--- config.mk ---
export PLATFORM = ihp-sg13g2
export DESIGN_NAME = fwd_hazard_scoreboard_flat
export DESIGN_NICKNAME = d
export VERILOG_FILES = /design/src/rtl/fwd_hazard_scoreboard_if.sv /design/src/rtl/fwd_hazard_scoreboard.sv /design/src/flat_wrapper.sv
export SDC_FILE = /design/constraint.sdc
export NUM_CORES = 1
export LEC_CHECK = 0
export ABC_CLOCK_PERIOD_IN_PS = 1090
export BUFFER_PORTS_ARGS = -buffer_cell sg13g2_buf_2
export CAP_MARGIN = 20
export CORE_MARGIN = 18
export CORE_UTILIZATION = 40
export CTS_CLUSTER_SIZE = 8
export DETAILED_ROUTE_END_ITERATION = 6
export GPL_TIMING_DRIVEN = 0
export HOLD_SLACK_MARGIN = 0.05
export PLACE_DENSITY = 0.73
export SYNTH_ARGS = -nofsm -noshare
export SYNTH_HDL_FRONTEND = slang
export SYNTH_SLANG_ARGS = --single-unit
--- constraint.sdc ---
create_clock -name clk -period 1.09 [get_ports clk]
set_input_delay 0.109 -clock clk [delete_from_list [all_inputs] [get_ports clk]]
set_output_delay 0.109 -clock clk [all_outputs]
set_load 0.02 [all_outputs]
--- src/rtl/fwd_hazard_scoreboard_if.sv ---
// ID-stage hazard bus between the pipeline front end and the forwarding/hazard scoreboard.
// The pipeline side is the master; the scoreboard is the slave.
interface fwd_hazard_scoreboard_if #(
    parameter int NUM_READ_PORTS = 2,
    parameter int DEPTH          = 3
);
    localparam int SEL_W = $clog2(DEPTH);

    logic                            id_valid;
    logic [4:0]                      id_rd_idx;
    logic                            id_rd_wr_en;
    logic                            id_is_load;
    logic [5*NUM_READ_PORTS-1:0]     id_rs_idx;
    logic                            flush;
    logic                            stall;
    logic [SEL_W*NUM_READ_PORTS-1:0] ex_fwd_sel;

    modport master (
        output id_valid, id_rd_idx, id_rd_wr_en, id_is_load, id_rs_idx, flush,
        input  stall, ex_fwd_sel
    );

    modport slave (
        input  id_valid, id_rd_idx, id_rd_wr_en, id_is_load, id_rs_idx, flush,
        output stall, ex_fwd_sel
    );
endinterface

--- src/rtl/fwd_hazard_scoreboard.sv ---
// Shadow tag pipeline (EX..WB) producing registered EX forwarding selects and the load-use stall.
// Optional FWD_HAZARD_STATS_EN adds saturating stall/forward event counters.
module fwd_hazard_scoreboard #(
    parameter  int NUM_READ_PORTS = 2,
    parameter  int DEPTH          = 3,
    parameter  int LOAD_FWD_MIN   = 2,
    localparam int SEL_W          = $clog2(DEPTH)
) (
    input  logic                  clk,
    input  logic                  rst,
    fwd_hazard_scoreboard_if.slave bus
`ifdef FWD_HAZARD_STATS_EN
    ,
    output logic [31:0]           stat_stall_cnt,
    output logic [31:0]           stat_fwd_cnt
`endif
);

    typedef struct packed {
        logic       valid;
        logic [4:0] rd;
        logic       wr_en;
        logic       is_load;
    } tag_t;

    tag_t                                    tags [DEPTH];
    logic [DEPTH-2:0]                        live;
    logic [NUM_READ_PORTS-1:0][SEL_W-1:0]    cand_sel;
    logic [NUM_READ_PORTS-1:0]               cand_haz;
    logic [NUM_READ_PORTS-1:0][SEL_W-1:0]    fwd_q;
    logic                                    stall_c;

    // The WB entry is never searched: the regfile write lands before the ID read.
    always_comb begin
        for (int e = 0; e < DEPTH - 1; e++) begin
            live[e] = tags[e].valid && tags[e].wr_en && (tags[e].rd != 5'd0);
        end
    end

    // Scan oldest to youngest so the youngest matching producer is the last write.
    always_comb begin
        // NOTE: defaults first so every path assigns every bit; otherwise a latch is inferred.
        cand_sel = '0;
        cand_haz = '0;
        for (int p = 0; p < NUM_READ_PORTS; p++) begin
            for (int e = DEPTH - 2; e >= 0; e--) begin
                if (live[e] && (bus.id_rs_idx[5*p +: 5] != 5'd0) &&
                    (tags[e].rd == bus.id_rs_idx[5*p +: 5])) begin
                    cand_sel[p] = SEL_W'(e + 1);
                    cand_haz[p] = tags[e].is_load && ((e + 1) < LOAD_FWD_MIN);
                end
            end
        end
    end

    assign stall_c        = bus.id_valid && !bus.flush && (|cand_haz);
    assign bus.stall      = stall_c;
    assign bus.ex_fwd_sel = fwd_q;

    always_ff @(posedge clk) begin
        if (rst) begin
            // NOTE: the tag array is tiny and its valid bits gate every decision, so all of it is reset.
            for (int e = 0; e < DEPTH; e++) begin
                tags[e] <= '0;
            end
            fwd_q <= '0;
        end else begin
            // NOTE: non-blocking so each entry takes the previous cycle's value of its neighbour.
            for (int e = 1; e < DEPTH; e++) begin
                tags[e] <= tags[e-1];
            end
            if (bus.flush || stall_c) begin
                tags[0] <= '0;
                fwd_q   <= '0;
            end else begin
                tags[0] <= '{valid: bus.id_valid, rd: bus.id_rd_idx,
                             wr_en: bus.id_rd_wr_en, is_load: bus.id_is_load};
                fwd_q   <= bus.id_valid ? cand_sel : '0;
            end
        end
    end

`ifdef FWD_HAZARD_STATS_EN
    logic fwd_event;
    assign fwd_event = bus.id_valid && !bus.flush && !stall_c && (|cand_sel);

    always_ff @(posedge clk) begin
        if (rst) begin
            stat_stall_cnt <= '0;
            stat_fwd_cnt   <= '0;
        end else begin
            if (stall_c && (stat_stall_cnt != 32'hFFFF_FFFF)) begin
                stat_stall_cnt <= stat_stall_cnt + 32'd1;
            end
            if (fwd_event && (stat_fwd_cnt != 32'hFFFF_FFFF)) begin
                stat_fwd_cnt <= stat_fwd_cnt + 32'd1;
            end
        end
    end
`endif

endmodule
--- src/flat_wrapper.sv ---
// flat-port wrapper written by rule: the top's interface ports become plain ports
module fwd_hazard_scoreboard_flat 
#(
    parameter  int NUM_READ_PORTS = 2,
    parameter  int DEPTH          = 3,
    parameter  int LOAD_FWD_MIN   = 2,
    localparam int SEL_W          = $clog2(DEPTH)
)
  (clk, rst, bus_id_valid, bus_id_rd_idx, bus_id_rd_wr_en, bus_id_is_load, bus_id_rs_idx, bus_flush, bus_stall, bus_ex_fwd_sel);
  fwd_hazard_scoreboard_if #(.NUM_READ_PORTS(NUM_READ_PORTS), .DEPTH(DEPTH)) bus_i ();
  input  logic clk;
  input  logic rst;
  input wire logic [$bits(bus_i.id_valid)-1:0] bus_id_valid;
  input wire logic [$bits(bus_i.id_rd_idx)-1:0] bus_id_rd_idx;
  input wire logic [$bits(bus_i.id_rd_wr_en)-1:0] bus_id_rd_wr_en;
  input wire logic [$bits(bus_i.id_is_load)-1:0] bus_id_is_load;
  input wire logic [$bits(bus_i.id_rs_idx)-1:0] bus_id_rs_idx;
  input wire logic [$bits(bus_i.flush)-1:0] bus_flush;
  output wire logic [$bits(bus_i.stall)-1:0] bus_stall;
  output wire logic [$bits(bus_i.ex_fwd_sel)-1:0] bus_ex_fwd_sel;
  assign bus_i.id_valid = bus_id_valid;
  assign bus_i.id_rd_idx = bus_id_rd_idx;
  assign bus_i.id_rd_wr_en = bus_id_rd_wr_en;
  assign bus_i.id_is_load = bus_id_is_load;
  assign bus_i.id_rs_idx = bus_id_rs_idx;
  assign bus_i.flush = bus_flush;
  assign bus_stall = bus_i.stall;
  assign bus_ex_fwd_sel = bus_i.ex_fwd_sel;
  fwd_hazard_scoreboard #(.NUM_READ_PORTS(NUM_READ_PORTS), .DEPTH(DEPTH), .LOAD_FWD_MIN(LOAD_FWD_MIN)) u_core (.clk(clk), .rst(rst), .bus(bus_i));
endmodule
--- ihp-sg13g2_excerpts/config.mk ---
# Excerpt of ihp-sg13g2/config.mk
# A value set with ?= is a default, which the design's own settings replace.
export DONT_USE_CELLS += \
sg13g2_lgcp_1 \
sg13g2_sighold \
sg13g2_slgcp_1 \
sg13g2_dfrbp_2
export IO_PLACER_V ?= Metal2
export IO_PLACER_H ?= Metal3
export MIN_ROUTING_LAYER    ?= Metal2
export MAX_ROUTING_LAYER    ?= Metal5
--- ihp-sg13g2_excerpts/tech.lef ---
# Excerpt of ihp-sg13g2/lef/sg13g2_tech.lef
LAYER Metal1
  TYPE ROUTING ;
  DIRECTION HORIZONTAL ;
  PITCH 0.42 ;
  WIDTH 0.16 ;
END Metal1
LAYER Metal2
  TYPE ROUTING ;
  DIRECTION VERTICAL ;
  PITCH 0.48 ;
  WIDTH 0.20 ;
END Metal2
LAYER Metal3
  TYPE ROUTING ;
  DIRECTION HORIZONTAL ;
  PITCH 0.42 ;
  WIDTH 0.20 ;
END Metal3
LAYER Metal4
  TYPE ROUTING ;
  DIRECTION VERTICAL ;
  PITCH 0.48 ;
  WIDTH 0.20 ;
END Metal4
LAYER Metal5
  TYPE ROUTING ;
  DIRECTION HORIZONTAL ;
  PITCH 0.42 ;
  WIDTH 0.20 ;
END Metal5
# Excerpt of ihp-sg13g2/lef/sg13g2_stdcell.lef
SITE CoreSite
  CLASS CORE ;
  SIZE 0.48 BY 3.78 ;
END CoreSite
--- ihp-sg13g2_excerpts/setRC.tcl ---
# Excerpt of ihp-sg13g2/setRC.tcl
# Resistance in kohm and capacitance in pF, per um of wire. Final timing uses extracted values instead.
set_layer_rc -layer Metal2 -resistance 2.53519E-03 -capacitance 1.69121E-04
set_layer_rc -layer Metal3 -resistance 1.54329E-03 -capacitance 1.82832E-04
set_layer_rc -layer Metal4 -resistance 6.31424E-04 -capacitance 1.66454E-04
set_layer_rc -layer Metal5 -resistance 6.84051E-04 -capacitance 8.57431E-05
set_wire_rc -signal -resistance 2.07259E-03 -capacitance 1.73072E-04
set_wire_rc -clock -resistance 2.48603E-03 -capacitance 1.44812E-04
--- ihp-sg13g2_excerpts/cells.lib ---
/* An excerpt, not the whole library; the values are those that the flow read. It holds, for a
   selection of cell families, the type with the most instances after synthesis of run 1. Some cells
   of the worst setup path after layout of run 1 are included. Some of that path's arcs have their
   delay table, with only the index points near the path's slews and loads. Of an arc's conditions,
   only those that set its delay on the path are kept. Further tables are examples, with their first
   few index points only. Everything else is left out. */
/* ihp-sg13g2/lib/sg13g2_stdcell_typ_1p20V_25C.lib */
library (sg13g2_stdcell_typ_1p20V_25C) {
  delay_model : table_lookup;
  capacitive_load_unit (1,pf);
  leakage_power_unit : "1pW";
  time_unit : "1ns";
  voltage_unit : "1V";
  input_threshold_pct_fall : 50;
  input_threshold_pct_rise : 50;
  nom_temperature : 25;
  nom_voltage : 1.2;
  output_threshold_pct_fall : 50;
  output_threshold_pct_rise : 50;
  slew_lower_threshold_pct_fall : 20;
  slew_lower_threshold_pct_rise : 20;
  slew_upper_threshold_pct_fall : 80;
  slew_upper_threshold_pct_rise : 80;
  operating_conditions (sg13g2_stdcell_typ_1p20V_25C) {
    process : 1;
    temperature : 25;
    voltage : 1.2;
  }
  power_lut_template (POWER_7x7ds1) {
    variable_1 : input_transition_time;
    variable_2 : total_output_net_capacitance;
  }
  lu_table_template (TIMING_DELAY_7x7ds1) {
    variable_1 : input_net_transition;
    variable_2 : total_output_net_capacitance;
  }
  power_lut_template (passive_POWER_7x1ds1) {
    variable_1 : input_transition_time;
  }
  cell (sg13g2_a221oi_1) {
    area : 14.5152;
    pin (Y) {
      direction : "output";
      function : "!((A1*A2)+(B1*B2)+C1)";
      timing () {
        related_pin : "B2";
        timing_sense : negative_unate;
        timing_type : combinational;
        when : "(A1 * !A2 * B1 * !C1)";
        cell_rise (TIMING_DELAY_7x7ds1) {
          index_1 ("0.0186, 0.0966");
          index_2 ("0.001, 0.0234");
          values ( \
            "0.107336, 0.3069", \
            "0.136267, 0.33759" \
          );
        }
      }
    }
    pin (A1) {
      direction : "input";
      capacitance : 0.00296655;
    }
    pin (A2) {
      direction : "input";
      capacitance : 0.00300247;
    }
    pin (B1) {
      direction : "input";
      capacitance : 0.00292453;
    }
    pin (B2) {
      direction : "input";
      capacitance : 0.00302059;
    }
    pin (C1) {
      direction : "input";
      capacitance : 0.0028559;
    }
  }
  cell (sg13g2_and2_1) {
    area : 9.072;
    pin (X) {
      direction : "output";
      function : "(A*B)";
      timing () {
        related_pin : "B";
        timing_sense : positive_unate;
        timing_type : combinational;
        cell_rise (TIMING_DELAY_7x7ds1) {
          index_1 ("0.0186, 0.0966");
          index_2 ("0.001, 0.0234");
          values ( \
            "0.0708644, 0.139707", \
            "0.101782, 0.171414" \
          );
        }
      }
    }
    pin (A) {
      direction : "input";
      capacitance : 0.00254256;
    }
    pin (B) {
      direction : "input";
      capacitance : 0.00253612;
    }
  }
  cell (sg13g2_buf_8) {
    area : 23.5872;
    pin (X) {
      direction : "output";
      function : "A";
      timing () {
        related_pin : "A";
        timing_sense : positive_unate;
        timing_type : combinational;
        cell_rise (TIMING_DELAY_7x7ds1) {
          index_1 ("0.0186, 0.0966");
          index_2 ("0.001, 0.1872");
          values ( \
            "0.0558704, 0.128711", \
            "0.0936785, 0.167695" \
          );
        }
      }
    }
    pin (A) {
      direction : "input";
      capacitance : 0.00856578;
    }
  }
  cell (sg13g2_dfrbpq_1) {
    area : 48.9888;
    cell_leakage_power : 510.516;
    pin (Q) {
      direction : "output";
      function : "IQ";
    }
    pin (CLK) {
      direction : "input";
      capacitance : 0.00276968;
      internal_power () {
        rise_power (passive_POWER_7x1ds1) {
          index_1 ("0.0186, 0.0966, 0.174");
          values ( \
            "0.0110468, 0.0106605, 0.0106869" \
          );
        }
      }
    }
    pin (D) {
      direction : "input";
      capacitance : 0.00141962;
    }
    pin (RESET_B) {
      direction : "input";
      capacitance : 0.00508666;
    }
    ff (IQ,IQN) {
      clear : "RESET_B'";
      clocked_on : "CLK";
      next_state : "D";
    }
  }
  cell (sg13g2_dfrbpq_2) {
    area : 50.8032;
    pin (Q) {
      direction : "output";
      function : "IQ";
      timing () {
        related_pin : "CLK";
        timing_sense : non_unate;
        timing_type : rising_edge;
        cell_fall (TIMING_DELAY_7x7ds1) {
          index_1 ("0.0186, 0.0966");
          index_2 ("0.001, 0.0468, 0.078");
          values ( \
            "0.166796, 0.229169, 0.264228", \
            "0.204373, 0.266674, 0.301771" \
          );
        }
      }
    }
    pin (CLK) {
      direction : "input";
      capacitance : 0.00277906;
    }
    pin (D) {
      direction : "input";
      capacitance : 0.00142328;
    }
    pin (RESET_B) {
      direction : "input";
      capacitance : 0.00513072;
    }
    ff (IQ,IQN) {
      clear : "RESET_B'";
      clocked_on : "CLK";
      next_state : "D";
    }
  }
  cell (sg13g2_inv_1) {
    area : 5.4432;
    cell_leakage_power : 63.0032;
    pin (Y) {
      direction : "output";
      function : "!(A)";
    }
    pin (A) {
      direction : "input";
      capacitance : 0.00286745;
    }
  }
  cell (sg13g2_nor2_1) {
    area : 7.2576;
    cell_leakage_power : 82.9235;
    pin (Y) {
      direction : "output";
      function : "!(A+B)";
    }
    pin (A) {
      direction : "input";
      capacitance : 0.00304068;
    }
    pin (B) {
      direction : "input";
      capacitance : 0.00291906;
    }
  }
  cell (sg13g2_nor3_2) {
    area : 16.3296;
    pin (Y) {
      direction : "output";
      function : "!(A+B+C)";
      timing () {
        related_pin : "C";
        timing_sense : negative_unate;
        timing_type : combinational;
        cell_rise (TIMING_DELAY_7x7ds1) {
          index_1 ("0.0186, 0.0966, 0.174, 0.3294");
          index_2 ("0.001, 0.0468");
          values ( \
            "0.0462979, 0.253526", \
            "0.0695274, 0.282839", \
            "0.0837911, 0.313448", \
            "0.103388, 0.372808" \
          );
        }
      }
    }
    pin (A) {
      direction : "input";
      capacitance : 0.00575969;
    }
    pin (B) {
      direction : "input";
      capacitance : 0.0057518;
    }
    pin (C) {
      direction : "input";
      capacitance : 0.00557185;
    }
  }
  cell (sg13g2_or2_1) {
    area : 9.072;
    pin (X) {
      direction : "output";
      function : "(A+B)";
      timing () {
        related_pin : "B";
        timing_sense : positive_unate;
        timing_type : combinational;
        cell_fall (TIMING_DELAY_7x7ds1) {
          index_1 ("0.0186, 0.0966");
          index_2 ("0.001, 0.0234");
          values ( \
            "0.0860163, 0.150795", \
            "0.117977, 0.183621" \
          );
        }
      }
    }
    pin (A) {
      direction : "input";
      capacitance : 0.00246875;
    }
    pin (B) {
      direction : "input";
      capacitance : 0.00229712;
    }
  }
  cell (sg13g2_xor2_1) {
    area : 14.5152;
    cell_leakage_power : 184.817;
    pin (X) {
      direction : "output";
      function : "(A^B)";
      internal_power () {
        related_pin : "B";
        rise_power (POWER_7x7ds1) {
          index_1 ("0.0186, 0.0966, 0.174");
          index_2 ("0.001, 0.0234, 0.039");
          values ( \
            "0.00742155, 0.00698425, 0.00675817", \
            "0.00669373, 0.00663575, 0.00648968", \
            "0.00653117, 0.00655329, 0.00644609" \
          );
        }
      }
    }
    pin (A) {
      direction : "input";
      capacitance : 0.00574527;
    }
    pin (B) {
      direction : "input";
      capacitance : 0.00513561;
    }
  }
}
-- Word-level counts from Yosys, hierarchy flattened
Memories as Yosys holds them, arrays and structs flattened.
Index checks and enable logic that the tools add are counted.
- equality and inequality tests: 4
- muxes and demuxes: 19
- bitwise logic cells: 5
- reduce and logical (&&, ||, !) cells: 24
- operators with widths (operator ; number):
    $mux 8 ; 4
    $eq 5x5->1 ; 4
    $reduce_bool 5->1 ; 4
    $logic_and 1x1->1 ; 14
    $mux 1 ; 13
    $reduce_or 4->1 ; 2
    $mux 2 ; 2
    $or 1x1->1 ; 4
    $reduce_or 3->1 ; 1
    $reduce_or 2->1 ; 1
    $logic_not 1->1 ; 1
    $logic_or 1x1->1 ; 1
    $not 1->1 ; 1
- bits in registers: 4
- RAM bits: 24
- input port bits: 21
- output and inout port bits: 5
- logic and storage cells: 57
- memories kept: 1
- memory list (name ; words ; width ; rd ports ; clocked after memory_dff ; wr ports ; line ; RTL):
    u_core.tags ; 3 ; 8 ; 2 ; 0 ; 3 ; fwd_hazard_scoreboard.sv:26 ; tag_t tags [DEPTH];

-- Depth between registers and ports, before layout
Gate-level depths: netlist of run 1.
An unclocked memory read counts as a cell.
- depth in word-level cells: 14
- depth in mapped cells: 5
- gate-level depth less buffers: 5

-- Worst setup path after synthesis of run 1
Ideal clock, no wire load.
- path type: reg2reg
- start point: memory u_core.tags[0][2] (netlist name)
- end point: memory u_core.tags[0][0] (netlist name)
- library setup time: 0.128 ns
- arrival time: 0.867 ns
- data required time: 0.962 ns
- setup slack: 0.095 ns
- stages on the path, launching flop included: 6
- path buffers: 0
- clock period less this slack: 0.995 ns
- cells stage by stage: dfrbpq_1 or2_1 a221oi_1 a22oi_1 o21ai_1 nor2_1
- RTL lines (item ; line):
    start, declared ; fwd_hazard_scoreboard.sv:26

-- Cells and area after synthesis of run 1, for the excerpt's cell types
- cells by type (cell type ; number ; area of all instances (µm²)):
    dfrbpq_1 ; 19 ; 930.8
    xor2_1 ; 12 ; 174.2
    nor2_1 ; 12 ; 87.1
    inv_1 ; 10 ; 54.4
    a221oi_1 ; 2 ; 29.0
    or2_1 ; 2 ; 18.1
    and2_1 ; 1 ; 9.1
    other types (15) ; 47 ; 473.5
    total ; 105 ; 1776.3

-- Cell delays on the worst setup path of the routed design of run 1
Loads are pin plus wire capacitance. Wire resistance can move a delay away from a plain table lookup.
- path type: reg2out
- clock arrival at the launching flip-flop: 0.1827 ns
- arc by arc (cell type ; arc ; transitions ; wire delay to the input (ns) ; input slew (ns) ; fanout ; load capacitance (pF) ; arc delay (ns) ; arrival at the output (ns)):
    dfrbpq_2 ; CLK to Q ; rise to fall ; 0.0000 ; 0.0499 ; 5 ; 0.0218 ; 0.2099 ; 0.3926
    or2_1 ; B to X ; fall to fall ; 0.0004 ; 0.0459 ; 1 ; 0.0035 ; 0.1045 ; 0.4975
    a221oi_1 ; B2 to Y ; fall to rise ; 0.0000 ; 0.0294 ; 2 ; 0.0110 ; 0.2002 ; 0.6977
    a22oi_1 ; A1 to Y ; rise to fall ; 0.0001 ; 0.1975 ; 2 ; 0.0117 ; 0.1615 ; 0.8593
    nor3_2 ; C to Y ; fall to rise ; 0.0002 ; 0.1165 ; 2 ; 0.0071 ; 0.1020 ; 0.9615
    and2_1 ; B to X ; rise to rise ; 0.0000 ; 0.0927 ; 1 ; 0.0103 ; 0.1290 ; 1.0905
    buf_8 ; A to X ; rise to rise ; 0.0001 ; 0.0543 ; 1 ; 0.0231 ; 0.0818 ; 1.1725
- arrival time: 1.1728 ns
- data required time: 0.9810 ns
- setup slack: -0.1918 ns

==> results of run 1 <==
-- area by class of cell --
type	count	area [um^2]	share of cell area
plain buffers	1	7.26	0.00300
clock buffers	5	45.4	0.0187
clock inverters	1	5.44	0.00225
inverters	10	56.2	0.0232
multi-input cells	74	855	0.353
flip-flops and latches	19	934	0.386
tie cells	19	138	0.0570
repair buffers	37	379	0.157
-- worst paths after layout --
kind / start / to / slack (ns) / cells after the start
max reg2reg: u_core.tags[0][2] / u_core.tags[0][6] / -0.11 / 7
min reg2reg: u_core.tags[0][7] / u_core.tags[0][15] / 0.28 / 1
min: bus_id_rd_idx[1] / u_core.tags[0][3] / 0.07 / 3
max: u_core.tags[0][2] / bus_stall / -0.19 / 6
-- placed cells by master (no fill, tap or decap), types with 2 or more instances in the layout --
master / count
nor2_2: 8
inv_1: 10
nor3_1: 4
nor2_1: 4
dfrbpq_1: 17
xor2_1: 12
nand3_1: 3
a21oi_1: 2
dfrbpq_2: 2
nand2_1: 5
nor4_2: 3
dlygate4sd3_1: 5
o21ai_1: 3
nor2b_1: 8
tiehi: 19
buf_2: 28
buf_1: 8
xnor2_1: 6
a221oi_1: 2
or2_1: 2
a21o_1: 2
or4_1: 2
-- registers in the layout, summed over array words and instances, names as in the netlist --
register / flops
u_core.tags: 15
u_core.bus.ex_fwd_sel: 4
-- what timing repair did --
item	in CTS	in global routing
setup buffers	12	3
pin swaps	8	9
hold buffers	3	2
hold endpoints to repair	3	2
endpoints found under the setup margin	8	13
gates resized for setup	7	11
-- layer usage --
layer   vias to the layer above  wire length (um)  part of all wire  track usage
Metal5                        -                 0                 0            0
Metal4                        0                58             0.017      0.00186
Metal3                       13              1130              0.34       0.0617
Metal2                      322              2190              0.65        0.141
Metal1                      468                 -                 -            -
-- kinds of logic after synthesis --
family	count (synthesis)
flops	19
simple gates	45
other cells	1
compound gates	11
xor+xnor	18
buf+inv	11
-- per-stage QoR --
stage	utilization	hold WS, ns	setup TNS, ns	instance area, um^2
after floorplan	-	0.193	0	1910
after global placement	0.499	0.256	-0.916	2120
after detailed placement	0.501	0.233	-1.28	2130
after CTS	0.554	0.0529	-1.21	2360
after global routing	0.569	0.0542	-2.07	2420
final	0.569	0.0737	-0.912	2420
-- where the power goes --
group,switching [mW],internal [mW]
combinational,0.0656,0.0693
clock,0.137,0.0937
sequential,0.0109,0.960
-- critical path, cell delays in order, from the launching register on --
cell	delay, ns
dfrbpq_2	0.21
or2_1	0.10
a221oi_1	0.20
a22oi_1	0.16
nor3_2	0.10
and2_1	0.13
buf_8	0.08
==> flow_metrics.py, run 1 <==
metrics = {
    "sta": {
        "setup_violations": 8,
        "slew_headroom": 0.921,
        "fin_crit_ns": 1.28,
        "final.setup.worst_slack_ns": -0.192,
        "fin_skew_ns": 0.00660,
        "drv_slew": 0,
        "tightest_slew_ns": 0.198,
        "drv_fanout": 0,
        "clock.fmax_ghz": 0.780,
        "rsz0062_at_grt": "yes",
        "layout_worst_path_cycle_share": 1.18,
        "finalHoldViolCount": 0,
    },
    "floorplan": {
        "core_area_mm2": 0.00426,
        "io_pins": 26,
        "taps": 0,
        "start_util": 0.417,
        "std_cell_rows": 17,
        "die_x_um": 103,
        "die_y_um": 103,
        "die_area_mm2": 0.0105,
    },
    "clocking": {
        "clock_latency_ns": 0.19,
        "cts_root_buf": "buf_2",
        "cts.path.max_buffers": 2,
        "h-tree-depth": 2,
        "cts.clk_slew.worst_paths_ns": 0.05,
        "tritoncts": "done",
        "numCtsBuffers": 5,
        "cts_sinks": 19,
    },
    "synth": {
        "yosys.area.top_type": "dfrbpq_1",
        "synth_xor_area_frac": 0.147,
        "synth_mux_area_frac": 0,
        "avgSynthCellArea_um2": 16.9,
        "synth_top_area_frac": 0.524,
        "synthTopCellsByCount": "19 x dfrbpq_1, 12 x nor2_1, 12 x xor2_1, 10 x inv_1, 8 x nor2b_1",
        "syn_area_mm2": 0.00178,
        "yosys_warnings": 1,
        "seq_area_frac_synth": 0.524,
        "synth_comb_area_leader": "simple AND/OR/NAND/NOR gates",
        "yosys.cell_count.top_type": "dfrbpq_1",
        "synthTopCellsByArea": "dfrbpq_1 52%, xor2_1 9.8%, nor2_1 4.9%",
        "yosys.area_share.simple": 0.223,
        "ys_ff_latch": 19,
        "synth-main-ff-cell": "dfrbpq_1",
        "synth_compound_area_frac": 0.0674,
        "synthCells": 105,
        "ys_types": 22,
    },
    "layout": {
        "fillers": 234,
        "drive_gt1_frac": 0.283,
        "antenna_cells": 0,
        "fin_nets": 188,
        "syn_to_final_growth_pct": 36.3,
        "final_cells": 166,
    },
    "global_routing": {
        "grt.overflow.total": 0,
        "grt_first_pass_wirelength_um": 5240,
        "grt_pass1_vias": 836,
        "grt_max_degree": 9,
        "antenna_found_initial": 0,
        "grt_use_total": 0.0482,
    },
    "power_and_ir_drop": {
        "p_total_mw": 1.34,
        "ir_drop_uv": 3890,
        "leakagePower_nw": 127,
        "power.density_mw_per_mm2": 552,
    },
    "outcome": {
        "failed_checks": "setup timing",
        "outcome": "finished, violations left",
    },
    "setup_path": {
        "worst_ep_required_time_ns": 0.98,
        "endpoint_kind": "primary output",
        "arrival_ns": 1.17,
        "worstSetupPathType": "flip-flop to primary output",
        "worstPathMaxFanout": 5,
        "startpoint_type": "flip-flop",
    },
    "drt": {
        "first_pass_iters": 4,
        "vias": 803,
        "drtAntennaViolNets": 0,
        "drt_iter0_markers": 38,
        "via_per_inst": 4.84,
        "wl_per_cell_um": 20.3,
        "routed_wl_um": 3380,
        "drc": 0,
    },
    "placed_design": {
        "dpl.cell_count": 148,
        "io_buffers": 24,
        "dpl.hpwl_um": 2500,
        "place_ws_ns": -0.188,
        "place.gp.congestion": 0.473,
    },
    "hold_path": {
        "worstHoldPathType": "input port to flip-flop",
    },
    "job": {
        "cap_violations": 0,
    },
}
Power figures use the tool's default switching activity.
==> inputs of run 2 (changes only) <==
--- a/config.mk
+++ b/config.mk
@@ -7,3 +7,3 @@
 export LEC_CHECK = 0
-export ABC_CLOCK_PERIOD_IN_PS = 1090
+export ABC_CLOCK_PERIOD_IN_PS = 1200
 export BUFFER_PORTS_ARGS = -buffer_cell sg13g2_buf_2
==> constraint.sdc (replaced) <==
create_clock -name clk -period 1.2 [get_ports clk]
set_input_delay 0.12 -clock clk [delete_from_list [all_inputs] [get_ports clk]]
set_output_delay 0.12 -clock clk [all_outputs]
set_load 0.1 [all_outputs]
==> run 2 against run 1 <==
Against the previous run: the run still ends with setup timing unresolved; highest routed layer unchanged; via count up 4.2%; total power down 9.3%; largest cell class unchanged; flip-flop and latch count unchanged; register-to-register slack better by 0.14 ns; combinational power down 15%; final area down 3.2%; cell count down 1.8%; wire length down 1.3%; sequential share of layout area up 1.2 points; largest power group unchanged; first-iteration DRC count up 74%.
==> flow_metrics.py, run 2 (synthesized netlist as in run 1, its figures left out) <==
metrics = {
    "outcome": {
        "outcome": "finished, violations left",
        "failed_checks": "setup timing",
    },
    "clocking": {
        "clock_latency_ns": 0.19,
        "cts_sinks": 19,
        "tritoncts": "done",
        "numCtsBuffers": 5,
        "cts.path.max_buffers": 2,
        "cts.clk_slew.worst_paths_ns": 0.06,
        "cts_root_buf": "buf_2",
        "h-tree-depth": 2,
    },
    "layout": {
        "final_common_cell": "buf_2",
        "final_cell_mix": "30 x buf_2, 19 x tiehi, 18 x dfrbpq_1",
        "largest_register_ffs": 15,
        "antenna_cells": 0,
        "syn_to_final_growth_pct": 31.9,
        "fin_nets": 185,
        "drive_gt1_frac": 0.276,
        "final_area_mm2": 0.00234,
        "fillers": 240,
        "regMostFlops": "u_core.tags",
    },
    "sta": {
        "whs_ns": 0.0700,
        "final.setup.worst_slack_ns": -0.110,
        "layout_worst_path_cycle_share": 1.09,
        "rsz0062_at_grt": "yes",
        "fin_skew_ns": 0.00711,
        "slew_headroom": 0.914,
        "tightest_slew_ns": 0.215,
        "clock.fmax_ghz": 0.764,
        "drv_fanout": 0,
        "finalHoldViolCount": 0,
        "setup_violations": 1,
        "drv_slew": 0,
        "fin_crit_ns": 1.31,
    },
    "power_and_ir_drop": {
        "p_int_mw": 1.01,
        "ir_drop_uv": 6160,
        "p_total_mw": 1.21,
        "p_seq_frac": 0.726,
        "switchingPower_uw": 200,
        "p_sw_frac": 0.165,
        "p_comb_frac": 0.095,
        "power.density_mw_per_mm2": 517,
        "leakagePower_nw": 130,
        "p_clk_frac": 0.179,
    },
    "floorplan": {
        "std_cell_rows": 17,
        "io_pins": 26,
        "die_area_mm2": 0.0105,
        "die_x_um": 103,
        "taps": 0,
        "core_area_mm2": 0.00426,
        "die_y_um": 103,
        "start_util": 0.417,
    },
    "drt": {
        "routed_wl_um": 3330,
        "drc": 0,
        "wl_per_cell_um": 20.5,
        "via_per_inst": 5.13,
        "vias": 837,
        "first_pass_iters": 4,
        "drt_iter0_markers": 66,
        "drtAntennaViolNets": 0,
    },
    "global_routing": {
        "gr-usage-metal4": 0.00140,
        "grt_use_total": 0.0476,
        "grt.overflow.total": 0,
        "antenna_found_initial": 0,
        "metal3_usage": 0.0617,
        "grt_max_degree": 9,
        "grt.busiest_layer": "Metal2",
        "grt_first_pass_wirelength_um": 5260,
        "grt_use_metal2": 0.138,
        "grt_pass1_vias": 836,
    },
    "hold_path": {
        "hp-start": "bus_id_rd_wr_en",
        "hold_depth": 3,
        "worstHoldPathType": "input port to flip-flop",
        "whs_endpoint": "u_core.tags[0][1]",
    },
    "placed_design": {
        "dpl-instance-area_mm2": 0.00213,
        "dpl.hpwl_um": 2570,
        "io_buffers": 24,
        "place.gp.congestion": 0.490,
        "place_ws_ns": -0.117,
    },
    "job": {
        "cap_violations": 0,
    },
    "setup_path": {
        "r2r-start": "u_core.tags[0][2]",
        "reg2regPathDepth": 7,
        "reg2reg_slack_ns": 0.03,
        "startpoint_type": "flip-flop",
        "endpoint_kind": "primary output",
        "worstPathMaxFanout": 5,
        "worstSetupPathType": "flip-flop to primary output",
        "crit_chain": "or2_1 -> a221oi_1 -> a22oi_1 -> nor3_2 -> and2_2 -> buf_8",
        "crit_path_max_incr_delay_ns": 0.21,
        "worst_ep_required_time_ns": 1.08,
        "worstReg2RegEnd": "u_core.tags[0][5]",
        "slowest_stage": "dfrbpq_2",
        "arrival_ns": 1.19,
    },
}
==> run 2: cell types whose count changed in the layout (fill, tap and decap cells not counted), moves of 2 or more <==
cell | before | now
nor4_1 | 1 | 3
buf_2 | 28 | 30
dlygate4sd3_1 | 5 | 1
nor2_2 | 8 | 6
nor2_1 | 4 | 6
nor4_2 | 3 | 1
==> run 2: what timing repair did <==
item,4_1_cts,5_1_grt
pin swaps,7,8
resized for setup,14,3
endpoints found under the setup margin,8,11
endpoints found under the hold margin,1,0
setup buffers,15,3
hold buffers,1,0
==> run 2: power by group through the flow <==
stage | logic (mW) | clock network, mW | registers (mW)
global placement | 0.0924 | 0 | 0.893
CTS | 0.116 | 0.224 | 0.879
detailed placement | 0.0981 | 0 | 0.893
floorplan | 0.0574 | 0 | 0.890
finish | 0.115 | 0.216 | 0.880
global route | 0.128 | 0.246 | 0.879
==> run 2: worst max-delay path: cells and delay by family, from the launching register on <==
family | cells | cell delay [ns]
simple gates | 3 | 0.35
compound gates | 2 | 0.34
flops | 1 | 0.21
buf+inv | 1 | 0.11
==> run 2: how the worst max path moves through the flow <==
stage | from | to | slack (ns) | depth (start not counted)
after floorplan | u_core.tags[0][2] | bus_stall | 0.1 | 5
after global placement | u_core.tags[0][2] | bus_stall | -0.10 | 6
after detailed placement | u_core.tags[0][2] | bus_stall | -0.12 | 6
after CTS | u_core.tags[0][2] | bus_stall | -0.11 | 6
after global routing | u_core.tags[0][2] | bus_stall | -0.25 | 6
final | u_core.tags[0][2] | bus_stall | -0.11 | 6
==> run 2: routing by layer <==
metal	wire length, um	vias up
Metal5	0	-
Metal4	148	0
Metal3	1200	32
Metal2	1980	345
Metal1	-	460
==> run 2: per-stage QoR <==
stage | instances | setup TNS [ns] | utilization
after floorplan | 123 | 0 | -
after global placement | 147 | -0.181 | 0.500
after detailed placement | 148 | -0.584 | 0.501
after CTS | 166 | -0.222 | 0.552
after global routing | 163 | -0.799 | 0.550
final | 163 | -0.110 | 0.550
==> run 2: layout make-up <==
class	instances	area, um^2	area share
plain buffers	1	7.26	0.00310
clock buffers	5	45.4	0.0194
clock inverters	1	5.44	0.00232
inverters	10	54.4	0.0232
multi-input cells	74	835	0.356
flip-flops and latches	19	933	0.398
tie cells	19	138	0.0589
repair buffers	34	325	0.139
==> inputs of run 3 (changes only) <==
- CORE_UTILIZATION: 40 -> 30
- PLACE_DENSITY: 0.73 -> 0.6
==> run 3 against run 2 <==
Against the previous run: the flow still finishes with violations (setup timing); critical path depth is the same; clock power grew 36%; clock skew shrank 0.00071 ns; first-iteration DRC count shrank 58%; flip-flop and latch count is the same; register-to-register slack lost 0.09 ns; non-clock buffer count is the same; global-route usage shrank 0.89 points; cell count is the same; sequential share of layout area shrank 0.82 points; via count shrank 2.4%; critical path type unchanged.
==> flow_metrics.py, run 3 (synthesized netlist as in run 1, its figures left out) <==
metrics = {
    "outcome": {
        "failed_checks": "setup timing",
        "outcome": "finished, violations left",
    },
    "layout": {
        "fin_nets": 185,
        "drive_gt1_frac": 0.282,
        "regMostFlops": "u_core.tags",
        "final_cell_mix": "25 x buf_2, 19 x tiehi, 18 x dfrbpq_1",
        "antenna_cells": 0,
        "syn_to_final_growth_pct": 34.6,
        "final_common_cell": "buf_2",
        "largest_register_ffs": 15,
        "fillers": 372,
    },
    "floorplan": {
        "io_pins": 26,
        "taps": 0,
        "die_y_um": 113,
        "die_x_um": 113,
        "core_area_mm2": 0.00577,
        "std_cell_rows": 20,
        "die_area_mm2": 0.0128,
        "start_util": 0.308,
    },
    "sta": {
        "fin_skew_ns": 0.00640,
        "drv_fanout": 0,
        "final.setup.worst_slack_ns": -0.151,
        "fin_crit_ns": 1.35,
        "setup_violations": 8,
        "drv_slew": 0,
        "slew_headroom": 0.914,
        "tightest_slew_ns": 0.216,
        "layout_worst_path_cycle_share": 1.13,
        "setup-tns-final_ns": -0.545,
        "rsz0062_at_grt": "yes",
        "finalHoldViolCount": 0,
        "clock.fmax_ghz": 0.740,
    },
    "placed_design": {
        "io_buffers": 24,
        "dpl.hpwl_um": 2490,
        "place.gp.congestion": 0.472,
    },
    "clocking": {
        "cts_root_buf": "buf_4",
        "cts_sinks": 19,
        "h-tree-depth": 2,
        "cts.path.max_buffers": 2,
        "tritoncts": "done",
        "numCtsBuffers": 5,
        "cts.clk_slew.worst_paths_ns": 0.04,
        "clock_latency_ns": 0.19,
    },
    "drt": {
        "vias": 817,
        "routed_wl_um": 3280,
        "drtAntennaViolNets": 0,
        "via_per_inst": 5.01,
        "wl_per_cell_um": 20.1,
        "first_pass_iters": 4,
        "drc": 0,
        "drt_iter0_markers": 28,
    },
    "hold_path": {
        "hp-start": "bus_id_rd_wr_en",
        "hold_depth": 3,
        "worstHoldPathType": "input port to flip-flop",
        "whs_endpoint": "u_core.tags[0][1]",
    },
    "job": {
        "cap_violations": 0,
    },
    "setup_path": {
        "crit_family": "simple AND/OR/NAND/NOR gates",
        "crit_chain": "or2_1 -> a221oi_1 -> a22oi_1 -> nor3_2 -> and2_2 -> buf_16",
        "worstSetupPathType": "flip-flop to primary output",
        "reg2reg_slack_ns": -0.06,
        "slowest_stage": "dfrbpq_2",
        "worstPathMaxFanout": 6,
        "path_buf_inv": 1,
        "endpoint_kind": "primary output",
        "worstReg2RegEnd": "u_core.tags[0][4]",
        "arrival_ns": 1.23,
        "crit_path_max_incr_delay_ns": 0.21,
        "r2r-start": "u_core.tags[0][2]",
        "worst_ep_required_time_ns": 1.08,
        "reg2regPathDepth": 8,
        "startpoint_type": "flip-flop",
    },
    "global_routing": {
        "grt_pass1_vias": 853,
        "grt.overflow.total": 0,
        "grt_max_degree": 9,
        "antenna_found_initial": 0,
        "grt_use_total": 0.0386,
        "grt_first_pass_wirelength_um": 5200,
    },
    "power_and_ir_drop": {
        "leakagePower_nw": 221,
        "power.density_mw_per_mm2": 542,
        "p_total_mw": 1.30,
        "ir_drop_uv": 6800,
    },
}
[run 3: through the flow]
step | std cells | hold WS, ns | setup slack, ns | util | area (um^2)
2_1_floorplan | 123 | 0.204 | 0.0977 | - | 1910
3_3_place_gp | 147 | 0.264 | -0.101 | 0.369 | 2130
3_5_place_dp | 148 | 0.248 | -0.107 | 0.370 | 2130
4_1_cts | 165 | 0.0724 | -0.107 | 0.408 | 2350
5_1_grt | 163 | 0.0757 | -0.242 | 0.414 | 2390
6_report | 163 | 0.0843 | -0.151 | 0.414 | 2390
[run 3: final cells by class]
type	count	area (um^2)	area share
clock inverters	1	5.44	0.00228
plain buffers	1	7.26	0.00303
flip-flops and latches	19	933	0.390
inverters	10	54.4	0.0228
clock buffers	5	72.6	0.0303
multi-input cells	74	835	0.349
tie cells	19	138	0.0577
repair buffers	34	347	0.145
[run 3: layer usage]
layer	track usage	vias up	routed length, um
Metal5	0	-	0
Metal4	0.00153	0	134
Metal3	0.0547	22	1280
Metal2	0.105	335	1860
Metal1	-	460	-
[run 3: worst max path at each step]
| stage | start | to | depth (start not counted) |
|---|---|---|---|
| after floorplan | u_core.tags[0][2] | bus_stall | 5 |
| after global placement | u_core.tags[0][2] | bus_stall | 6 |
| after detailed placement | u_core.tags[0][2] | bus_stall | 6 |
| after CTS | u_core.tags[0][2] | bus_stall | 6 |
| after global routing | u_core.tags[0][2] | bus_stall | 6 |
| final | u_core.tags[0][2] | bus_stall | 6 |
[run 3: worst min-delay path: cells and delay by family]
kind	cells	cell delay, ns
AND/OR/NAND/NOR	1	0.03
buffers and inverters	2	0.10
[run 3: power by group]
part	total (mW)	switching [mW]	internal, mW
Clock	0.294	0.139	0.155
Sequential	0.884	0.00943	0.875
Combinational	0.117	0.0595	0.0574
Total	1.30	0.208	1.09
[run 3: timing repair]
action / 4_1_cts / 5_1_grt
setup buffers: 11 / 4
pin swaps: 9 / 5
gates cloned: 0 / 0
hold endpoints to repair: 1 / 0
endpoints found under the setup margin: 8 / 11
hold buffers: 1 / 0
resized for setup: 6 / 13
